$ cat src/rtl/mill_pkg.sv
// Shared definitions for the Miller-coded frame deframer: FSM encoding,
// default frame size limit and the bit-clock length of one ETU.
package mill_pkg;

    localparam int MAX_BYTES_DEF = 64;
    localparam int ETU_CLKS      = 8;

    typedef enum logic [1:0] {
        ST_IDLE  = 2'd0,
        ST_DATA  = 2'd1,
        ST_DRAIN = 2'd2
    } mill_state_e;

endpackage

$ cat src/rtl/mill_byte_asm.sv
// Nine-bit LSB-first shift register with bit counter and odd-parity check.
// byte_o, parity_ok_o and nine_done_o describe the word as it will look after
// the current shift, so the caller can register the result on the same edge.
module mill_byte_asm (
    input  logic       clk_i,
    input  logic       rst_n_i,
    input  logic       clear_i,
    input  logic       shift_i,
    input  logic       data_i,
    output logic [7:0] byte_o,
    output logic       parity_ok_o,
    output logic       nine_done_o,
    output logic [3:0] bit_cnt_o,
    output logic [7:0] sr_hi_o
);

    logic [8:0] sr_q;
    logic [8:0] sr_nxt;
    logic [3:0] cnt_q;

    // Newest bit enters at the top, so after nine shifts the first bit sits in bit 0.
    assign sr_nxt      = {data_i, sr_q[8:1]};
    assign byte_o      = sr_nxt[7:0];
    assign parity_ok_o = ^sr_nxt;
    assign nine_done_o = shift_i && (cnt_q == 4'd8);
    assign bit_cnt_o   = cnt_q;
    assign sr_hi_o     = sr_q[8:1];

    always_ff @(posedge clk_i or negedge rst_n_i) begin
        if (!rst_n_i) begin
            sr_q  <= '0;
            cnt_q <= '0;
        end else if (clear_i) begin
            sr_q  <= '0;
            cnt_q <= '0;
        end else if (shift_i) begin
            sr_q  <= sr_nxt;
            cnt_q <= (cnt_q == 4'd8) ? 4'd0 : cnt_q + 4'd1;
        end
    end

endmodule

$ cat src/rtl/mill_frame_deframer.sv
// Frame deframer behind the Miller decoder: finds SOF, assembles parity-checked
// bytes, classifies EOF as standard/short/bad and guards against overflow.
//
//   state    | meaning
//   ---------+----------------------------------------------------------
//   ST_IDLE  | waiting for SOF (modulated ETU carrying logic 0)
//   ST_DATA  | receiving 9-bit characters until an unmodulated ETU
//   ST_DRAIN | overflowed; swallowing bits until the frame goes idle
module mill_frame_deframer
    import mill_pkg::*;
#(
    parameter int MAX_BYTES = MAX_BYTES_DEF
) (
    input  logic                             clk,
    input  logic                             in_enable,
    input  logic                             in_data,
    input  logic                             in_strobe,
    input  logic                             in_idle,
    output logic [7:0]                       out_byte,
    output logic                             out_byte_valid,
    output logic                             out_parity_err,
    output logic                             out_frame_end,
    output logic                             out_frame_ok,
    output logic                             out_short_frame,
    output logic [$clog2(MAX_BYTES+1)-1:0]   out_byte_count
);

    localparam int CW = $clog2(MAX_BYTES + 1);

    mill_state_e   state_q, state_d;
    logic [7:0]    byte_q, byte_d;
    logic          bvalid_q, bvalid_d;
    logic          perr_q, perr_d;
    logic          fend_q, fend_d;
    logic          fok_q, fok_d;
    logic          short_q, short_d;
    logic [CW-1:0] cnt_q, cnt_d;
    logic          err_q, err_d;

    logic          asm_clear;
    logic          asm_shift;
    logic [7:0]    asm_byte;
    logic          asm_parity_ok;
    logic          asm_nine_done;
    logic [3:0]    asm_bit_cnt;
    logic [7:0]    asm_sr_hi;
    logic          last_bit;

    assign asm_clear = (state_q == ST_IDLE) && in_strobe && !in_idle && !in_data;
    assign asm_shift = (state_q == ST_DATA) && in_strobe && !in_idle;
    assign last_bit  = asm_sr_hi[7];

    mill_byte_asm u_byte_asm (
        .clk_i       (clk),
        .rst_n_i     (in_enable),
        .clear_i     (asm_clear),
        .shift_i     (asm_shift),
        .data_i      (in_data),
        .byte_o      (asm_byte),
        .parity_ok_o (asm_parity_ok),
        .nine_done_o (asm_nine_done),
        .bit_cnt_o   (asm_bit_cnt),
        .sr_hi_o     (asm_sr_hi)
    );

    always_comb begin
        state_d  = state_q;
        byte_d   = byte_q;
        bvalid_d = 1'b0;
        perr_d   = perr_q;
        fend_d   = 1'b0;
        fok_d    = fok_q;
        short_d  = short_q;
        cnt_d    = cnt_q;
        err_d    = err_q;

        unique case (state_q)
            ST_IDLE: begin
                if (asm_clear) begin
                    state_d = ST_DATA;
                    cnt_d   = '0;
                    err_d   = 1'b0;
                end
            end

            ST_DATA: begin
                if (in_strobe && !in_idle) begin
                    if (asm_nine_done) begin
                        if (cnt_q == CW'(MAX_BYTES)) begin
                            err_d   = 1'b1;
                            state_d = ST_DRAIN;
                        end else begin
                            byte_d   = asm_byte;
                            perr_d   = !asm_parity_ok;
                            bvalid_d = 1'b1;
                            cnt_d    = cnt_q + 1'b1;
                            if (!asm_parity_ok) begin
                                err_d = 1'b1;
                            end
                        end
                    end
                end else if (in_strobe) begin
                    fend_d  = 1'b1;
                    state_d = ST_IDLE;
                    fok_d   = 1'b0;
                    short_d = 1'b0;
                    if (asm_bit_cnt == 4'd1 && !last_bit && cnt_q != '0) begin
                        fok_d = !err_q;
                    end else if (asm_bit_cnt == 4'd8 && !last_bit && cnt_q == '0) begin
                        // Seven data bits plus the trailing logic-0 end-of-frame bit.
                        fok_d    = 1'b1;
                        short_d  = 1'b1;
                        bvalid_d = 1'b1;
                        perr_d   = 1'b0;
                        byte_d   = {1'b0, asm_sr_hi[6:0]};
                    end
                end
            end

            ST_DRAIN: begin
                if (in_strobe && in_idle) begin
                    fend_d  = 1'b1;
                    fok_d   = 1'b0;
                    short_d = 1'b0;
                    state_d = ST_IDLE;
                end
            end

            default: state_d = ST_IDLE;
        endcase
    end

    always_ff @(posedge clk or negedge in_enable) begin
        if (!in_enable) begin
            state_q  <= ST_IDLE;
            byte_q   <= '0;
            bvalid_q <= 1'b0;
            perr_q   <= 1'b0;
            fend_q   <= 1'b0;
            fok_q    <= 1'b0;
            short_q  <= 1'b0;
            cnt_q    <= '0;
            err_q    <= 1'b0;
        end else begin
            state_q  <= state_d;
            byte_q   <= byte_d;
            bvalid_q <= bvalid_d;
            perr_q   <= perr_d;
            fend_q   <= fend_d;
            fok_q    <= fok_d;
            short_q  <= short_d;
            cnt_q    <= cnt_d;
            err_q    <= err_d;
        end
    end

    assign out_byte        = byte_q;
    assign out_byte_valid  = bvalid_q;
    assign out_parity_err  = perr_q;
    assign out_frame_end   = fend_q;
    assign out_frame_ok    = fok_q;
    assign out_short_frame = short_q;
    assign out_byte_count  = cnt_q;

endmodule

$ cat config.mk
export PLATFORM = asap7
export DESIGN_NAME = mill_frame_deframer
export DESIGN_NICKNAME = d
export VERILOG_FILES = /design/src/rtl/mill_pkg.sv /design/src/rtl/mill_byte_asm.sv /design/src/rtl/mill_frame_deframer.sv
export SDC_FILE = /design/constraint.sdc
export NUM_CORES = 1
export LEC_CHECK = 0
export ABC_AREA = 0
export BUFFER_PORTS_ARGS = -buffer_cell BUFx4_ASAP7_75t_R
export CORE_MARGIN = 2
export CORE_UTILIZATION = 35
export CORNER = BC
export CTS_BUF_LIST = BUFx16f_ASAP7_75t_R
export DETAILED_ROUTE_END_ITERATION = 16
export GPL_ROUTABILITY_DRIVEN = 0
export PLACE_DENSITY = 0.64
export SYNTH_ARGS = -nofsm -noshare
export SYNTH_HDL_FRONTEND = slang
export SYNTH_SLANG_ARGS = --single-unit
export TNS_END_PERCENT = 5
$ cat constraint.sdc
# times in ps, capacitances in fF
create_clock -name clk -period 225 [get_ports clk]
set_clock_uncertainty 10 [all_clocks]
set_input_delay 11.25 -clock clk [delete_from_list [all_inputs] [get_ports clk]]
set_output_delay 11.25 -clock clk [all_outputs]
set_load 10 [all_outputs]
# After elaboration in Yosys (flattened, before gate mapping)
# Cells that the tools add are included.
# op_classes
n_mux	54
reduce_logical	31
eq_ne	19
addsub	2
# ops
operator	count
$mux W8	6
$mux W7	4
$mux W1	27
$mux W9	2
$ne A2 B2 Y1 const B	9
$reduce_and A5 Y1	3
$pmux W7 S2	1
$logic_and A1 B1 Y1	12
$mux W2	6
$mux W4	3
$reduce_bool A2 Y1	5
$ne A3 B2 Y1 const B	3
$reduce_xor A9 Y1	1
$pmux W1 S2	4
$add A7 B1 Y7 const B	1
$eq A7 B7 Y1 const B	1
$logic_not A7 Y1	1
$reduce_bool A7 Y1	1
$pmux W2 S3	1
$reduce_and A6 Y1	1
$logic_not A1 Y1	5
$add A4 B1 Y4 const B	1
$eq A4 B1 Y1 const B	1
$eq A4 B4 Y1 const B	1
other kinds (6)	6
# totals
in_bits	5
wordCells	117
output_inout_bits	20
register_bits	36

# Depth between registers and ports, before layout
# Gate-level depths: netlist of run 1.
# logic_depth
word_depth	8
mapped_depth	7
mapped_depth_nobuf	7

# Cells and area by module
# Synthesis of run 1 repeated with hierarchy kept, for this count alone.
# unflattened
cells_unflattened	228
area_unflattened_um2	30.443
# by_module_without_submodules
mod	seq_area_each_um2	instances	cells_each	area_per_inst_um2
mill_frame_deframer	8.719	1	151	19.902
mill_byte_asm	4.549	1	77	10.541

# Worst setup path before layout of run 1
# OpenSTA, ideal clock, no wires.
# synth_timing
kind	register -> register
start	reg cnt_q[6], in the netlist out_byte_count[6]
end	reg cnt_q[2], in the netlist out_byte_count[2]
synth_period_minus_slack_ps	224.7
t_required_ps	200.2
t_arrival_ps	199.9
setup_slack_ps	0.3
setup_time_ps	14.8
path_buffers	0
stages_incl_launch_ff	7
path_cell_list	DFFASRHQNx1 > INVx1 > AND4x1 > OR3x2 > AND2x4 > AO21x1 > OA21x2
# synth_via
elab_chain_cells	3
# synth_rtl
item	line	text
start, declared	mill_frame_deframer.sv:37	logic [CW-1:0] cnt_q, cnt_d;
start signal, assigned	mill_frame_deframer.sv:152	cnt_q <= cnt_d;
$eq A7 B7 Y1	mill_frame_deframer.sv:89	if (cnt_q == CW'(MAX_BYTES)) begin
$ne A2 B2 Y1 (no line)	--	
$reduce_and A5 Y1 (no line)	--	
# Every way passes these cells.
# A chain may end at the register's enable or synchronous reset.

# Worst setup path in the final report of run 1
# layout_timing
start	reg cnt_q[1], in the netlist out_byte_count[1]
end	reg cnt_q[2], in the netlist out_byte_count[2]
# layout_via
elab_chain_cells	5
elab_cells_between_ends	8
classes_between	add/sub (1); eq/ne (2); mux (4); reduce/logical (1)
# layout_rtl
item	line	text
$add A7 B1 Y7	mill_frame_deframer.sv:96	cnt_d = cnt_q + 1'b1;
$mux W7	mill_frame_deframer.sv:89	
$mux W7	mill_frame_deframer.sv:88	if (asm_nine_done) begin
$mux W7	mill_frame_deframer.sv:87	if (in_strobe && !in_idle) begin
$pmux W7 S2	mill_frame_deframer.sv:77	unique case (state_q)
# Parallel ways exist; a longest one is shown, timed or not. The select of a mux whose other input is x is not followed.

==> reports/metrics.yaml, run 1 <==
hold_buffers: 4
drv_cap: 0
final_layout_size_suffix_gt1_share_pct: 29.34
required_ps: 233
cp.arrival_ps: 213
max_freq_mhz: 4880
drc: 0
worstHoldStart: "in_idle"
grt_usage_pct: 4.007
vdd_drop_max_mv: 6.866
startpoint: "out_byte_count[1]"
postSynthAreaPerCell_um2: 0.1473
relSlewSlack_pct: 64.16
cts_tree: "done"
fin_crit_ps: 204.9
io_pins: 25
power.density_nw_per_um2: 34030
drt_pass1_iterations: 2
yosysWarnings: 1
ant_nets: 0
wl_per_cell_um: 1.591
multi_input_area_um2: 11.94
r2r-start: "out_byte_count[1]"
cts_buffer_depth: 2
die_height_um: 12.82
worst_hold_slack_ps: 1.237
rsz0062_at_grt: "no"
diodes: 0
synthCells: 185
finalCritPeriodShare_pct: 91.08
hpwlAfterDp_um: 379.9
grt-ovfl-total: 0
core-area_um2: 75.58
hold_depth: 3
clkSlewWorstSetupHoldPaths_ps: 8
routed-via-count: 1855
routed_wl_um: 514
cts_resized: 0
area_growth_pct: 29.53
grt_pass1_vias: 1744
finalHoldViolCount: 0
worstMarginPinSlew_ps: 114.7
grt_pass1_wl_um: 856
async_flop_share_pct: 100.0
r2r_slack_ps: 20
initial_core_util_pct: 36.05
synth_cell_types: 29
viasPerCell: 5.743
nets: 263
status: "completed"
hold_end: "state_q[1]"
crit_fanout: 6
ys_ff_latch: 35
setup_tns_ps: 0
cts_root_buffer: "BUFx16f"
critPathLaunchType: "flip-flop"
synth_ff_type: "DFFASRHQNx1"
rows: 32
reg2reg_depth: 6
yosysTopAreaCellShare_pct: 48.69
portBuffers: 24
synthTopCellsByArea: "DFFASRHQNx1 (49%), OAI21x1 (6.4%), OR3x1 (6.1%), INVx1 (4.7%), NAND2x1 (4.5%)"
die_area_um2: 164.4
drt_iter0_drc: 66
crit_type: "reg2reg"
synth_most_common_cell: "DFFASRHQNx1"
synth_area_um2: 27.25
slew_violations: 0
setup_viol: 0
die_w_um: 12.82
p_leak_nw: 18.73
fillers: 387
numCtsBuffers: 5
area.sequential_um2: 13.27
htreeDepth: 2
synth_top_area_cell: "DFFASRHQNx1"
synth_common_cells: "DFFASRHQNx1 (35), INVx1 (29), OR3x1 (19)"
hold_path_class: "in2reg"
grt_max_degree: 36
clock_latency_ps: 31
reg2reg_to: "out_byte_count[2]"
cts_setup_buffers: 0
yosysSeqAreaShare_pct: 48.69
end_kind: "flip-flop"
cts.sinks: 35
[state kept, by name, indices dropped and copies added, names as in the netlist]
| signal | count |
|---|---|
| err_q | 1 |
| out_byte | 8 |
| out_byte_count | 7 |
| out_byte_valid | 1 |
| out_frame_end | 1 |
| out_frame_ok | 1 |
| out_parity_err | 1 |
| out_short_frame | 1 |
| state_q | 2 |
| u_byte_asm.bit_cnt_o | 4 |
| u_byte_asm.sr_q | 8 |
[report_power, final]
part | internal [mW] | leakage, nW | switching (mW)
combinational | 0.244 | 13.3 | 0.316
sequential | 0.279 | 3.68 | 0.0524
clock | 0.207 | 1.74 | 0.104
[how the worst max path moves through the flow]
stage,endpoint,slack [ps],cells after the start
2_1_floorplan,out_byte_count[2],0.3,6
3_3_place_gp,out_byte_count[2],21,6
3_5_place_dp,out_byte_count[2],21,6
4_1_cts,out_byte_count[2],20,6
5_1_grt,out_byte_count[3],13,6
6_report,out_byte_count[2],20,6
[cell type report]
| class | instances | area share (%) |
|---|---|---|
| clock buffer | 5 | 4.544 |
| clock inverter | 3 | 0.5370 |
| inverter | 30 | 3.883 |
| multi-input combinational | 114 | 33.83 |
| sequential | 35 | 37.59 |
| tap | 64 | 5.287 |
| tie | 35 | 4.337 |
| timing repair buffer | 37 | 9.996 |
[worst max-delay path: stages (launching register included)]
cell and delay (ps):
DFFASRHQNx1 47, AND4x1 29, AND4x1 32, OR3x2 23, AND2x4 18, AO21x1 14, OA21x2 16
[cell families after synthesis]
kind of cell,after synthesis,share of synthesized area [%]
compound gates,45,17.39
xor+xnor,10,5.939
buf+inv,35,7.330
flops,35,48.69
other cells,1,0.1605
simple gates,59,20.49
[per-stage QoR]
step / area (um2) / utilization [%] / power (mW) / setup slack (ps) / instances
after floorplan: 28.74 / - / 0.7633 / 0.3298 / 219
after global placement: 33.21 / 43.94 / 0.8932 / 20.53 / 311
after detailed placement: 33.21 / 43.94 / 0.8956 / 21.17 / 311
after CTS: 35.30 / 46.70 / 1.210 / 20.34 / 323
after global routing: 35.30 / 46.70 / 1.238 / 13.13 / 323
final: 35.30 / 46.70 / 1.201 / 20.07 / 323
[routing by layer]
metal / wire (um) / track usage [%] / vias to the layer above
M1: - / - / 729
M2: 199 / 8.839 / 1019
M3: 257 / 7.914 / 91
M4: 46 / 1.619 / 16
M5: 11 / 1.114 / 0
M6: 0 / 0 / 0
M7: 0 / 0 / -
[cell usage in the layout (no fill, tap or decap), drive strengths merged, types with 5 or more instances in the layout]
cell type	n
NAND2	14
INV	33
DFFASRHQN	35
AO21	13
BUF	42
AND3	5
AND4	5
OAI21	15
OR3	21
OA21	10
TIEHI	35
XNOR2	7
Note: power is estimated with default switching activity, not from simulation.
==> run 2: changes to the inputs <==
--- a/config.mk
+++ b/config.mk
@@ -5,7 +5,7 @@
 export SDC_FILE = /design/constraint.sdc
 export NUM_CORES = 1
 export LEC_CHECK = 0
-export ABC_AREA = 0
+export ABC_AREA = 1
 export BUFFER_PORTS_ARGS = -buffer_cell BUFx4_ASAP7_75t_R
 export CORE_MARGIN = 2
 export CORE_UTILIZATION = 35
@@ -14,6 +14,7 @@
 export DETAILED_ROUTE_END_ITERATION = 16
 export GPL_ROUTABILITY_DRIVEN = 0
 export PLACE_DENSITY = 0.64
+export SETUP_SLACK_MARGIN = 5.0
 export SYNTH_ARGS = -nofsm -noshare
 export SYNTH_HDL_FRONTEND = slang
 export SYNTH_SLANG_ARGS = --single-unit
==> run 2 against run 1 <==
Worst setup slack worse by 6.6 ps; synthesized area is 7.3% higher; register-to-register slack worse by 7 ps; power is 31% lower; sequential power is 31% lower; global-route usage is 0.14 points lower; critical path depth is 4 higher; utilization hardly changed; critical endpoint is now out_byte[6].
==> reports/metrics.yaml, run 2 <==
status: "completed"
reg2reg_to: "out_byte[6]"
drc: 0
final_layout_size_suffix_gt1_share_pct: 30.10
rows: 33
ant_nets: 0
cts.sinks: 35
nets: 293
portBuffers: 24
synth_cell_types: 32
setup_tns_ps: 0
r2r-start: "state_q[1]"
drv_cap: 0
htreeDepth: 2
drt_iter0_drc: 43
design_power_total_mw: 0.8236
postSynthAreaPerCell_um2: 0.1379
synth_top_area_cell: "DFFASRHQNx1"
numCtsBuffers: 5
routed-via-count: 1910
cp_slowest_cell: "DFFASRHQNx1"
hold_depth: 3
worstHoldStart: "in_data"
final_cells: 355
power_frac_comb_pct: 33.6
required_ps: 231
p_leak_nw: 22.15
ys_ff_latch: 35
cts_root_buffer: "BUFx16f"
multi_input_area_um2: 13.27
synth_ff_type: "DFFASRHQNx1"
synth_common_cells: "INVx1 (44), DFFASRHQNx1 (35), NAND2x1 (22)"
vdd_drop_max_mv: 5.415
slowest_delay_ps: 49
relSlewSlack_pct: 63.97
grt_pass1_vias: 1848
fin_crit_ps: 211.5
io_pins: 25
area_growth_pct: 29.23
clock_latency_ps: 32
grt_max_degree: 36
r2r_slack_ps: 14
die_height_um: 13.14
power_frac_clock_pct: 38.5
hpwlAfterDp_um: 417.6
yosysTopAreaCellShare_pct: 45.39
critPathLaunchType: "flip-flop"
internal_power_mw: 0.5305
finalCritPeriodShare_pct: 94.00
cp.arrival_ps: 218
rsz0062_at_grt: "no"
synthTopCellsByArea: "DFFASRHQNx1 (45%), INVx1 (6.6%), NAND2x1 (6.6%), NOR2x1 (5.1%), OAI21x1 (4.4%)"
wl_per_cell_um: 1.473
synthCells: 212
async_flop_share_pct: 100.0
p_sw_mw: 0.2930
core-area_um2: 80.83
layout_commonest_cell: "INVx1"
reg2reg_depth: 10
seqPwrFrac_pct: 27.9
yosysSeqAreaShare_pct: 45.39
routed_wl_um: 523
cts_tree: "done"
swShare_pct: 35.58
setup_viol: 0
fillers: 424
place_inst: 342
synth_area_um2: 29.23
crit_type: "reg2reg"
end_kind: "flip-flop"
clkSlewWorstSetupHoldPaths_ps: 9
viasPerCell: 5.380
grt-ovfl-total: 0
grt_pass1_wl_um: 891
crit_fanout: 7
finalHoldViolCount: 0
cts_buffer_depth: 2
die_area_um2: 172.6
slew_violations: 0
drt_pass1_iterations: 3
die_w_um: 13.14
layout_common_cells: "INVx1 (44), DFFASRHQNx1 (35), TIEHIx1 (35), BUFx4 (24), NAND2x1 (22)"
yosysWarnings: 1
area.sequential_um2: 13.27
fin_ws_ps: 13.51
worstMarginPinSlew_ps: 115.3
max_freq_mhz: 4728
power.density_nw_per_um2: 21800
grt_usage_pct: 3.865
pre_cts_slack_ps: 10.69
critPathMostFrequentCell: "NAND2x2"
synth_most_common_cell: "INVx1"
hold_end: "u_byte_asm.sr_q[8]"
crit_chain: "INVx2, NOR2x2, AND2x4, NAND2x2, INVx4, NAND2x2, NAND2x2, BUFx3, NOR2x1, AO21x2"
initial_core_util_pct: 36.17
diodes: 0
hold_path_class: "in2reg"
==> run 2: cell count changes after synthesis, moves of 4 or more <==
cell and change:
INVx1 +15, AO21x2 +8, OR3x1 -19, NAND2x1 +8
AND2x2 +7, OA21x2 -9, OAI21x1 -4, INVx2 +4
NOR2x1 +15, AND5x1 -4, AO32x1 +6
==> run 2: through the flow <==
stage                     hold slack, ps  instance area [um2]  utilization, %
after floorplan                   -15.65                30.72               -
after global placement             14.56                35.47           43.89
after detailed placement           14.75                35.47           43.89
after CTS                         0.4901                37.46           46.34
after global routing              0.5621                37.78           46.74
final                             0.8419                37.78           46.74
==> run 2: critical path, delay by kind of cell (launching register included) <==
kind	cells	cell delay, ps
flops	1	49
compound gates	1	12
buf+inv	3	39
simple gates	6	82
==> run 2: repair_timing <==
item	in CTS	in global routing
setup endpoints to repair	0	5
hold endpoints to repair	35	0
resized for setup	0	0
setup buffers	0	3
hold buffers	2	0
==> run 2: layout make-up <==
type / count / area share, %
repair buffers: 38 / 9.803
multi-input cells: 124 / 35.12
inverters: 49 / 5.944
well taps: 66 / 5.095
tie cells: 35 / 4.052
clock inverters: 3 / 0.6175
flip-flops and latches: 35 / 35.12
clock buffers: 5 / 4.245
==> run 2: kinds of logic (layout without fill, tap and decap cells) <==
family	count (synthesis)	after routing	share of synthesized area (%)
buffers and inverters	52	95	9.077
XOR/XNOR	9	9	4.938
flip-flops	35	35	45.39
AO/OA/AOI/OAI	46	46	17.41
AND/OR/NAND/NOR	69	69	23.04
other	1	35	0.1496
==> run 2: power groups by stage <==
stage | clock (mW) | sequential (mW) | combinational, mW
after floorplan | 0 | 0.235 | 0.218
after global placement | 0 | 0.232 | 0.272
after detailed placement | 0 | 0.233 | 0.273
after CTS | 0.321 | 0.230 | 0.275
after global routing | 0.330 | 0.231 | 0.291
final | 0.317 | 0.229 | 0.277
==> run 2: worst max-delay path by stage <==
stage	startpoint	endpoint	slack, ps	cells past startpoint
3_5_place_dp	out_byte_count[1]	out_byte_count[4]	11	7
5_1_grt	state_q[1]	out_byte[6]	7	10
4_1_cts	out_byte_count[0]	out_byte_count[4]	9	7
6_report	state_q[1]	out_byte[6]	14	10
3_3_place_gp	out_byte_count[1]	out_byte_count[4]	10	7
2_1_floorplan	out_byte_count[6]	out_byte[0]	5	6
==> run 2: layer usage <==
metal  wire length [um]  vias up  share of wire (%)  GRT usage (%)
M2                  211     1050                 40          8.476
M1                    -      787                  -              -
M4                   37       15                7.1          1.709
M7                    0        -                  0              0
M6                    0        0                  0              0
M3                  265       58                 51          7.747
M5                    8        0                1.5         0.8061
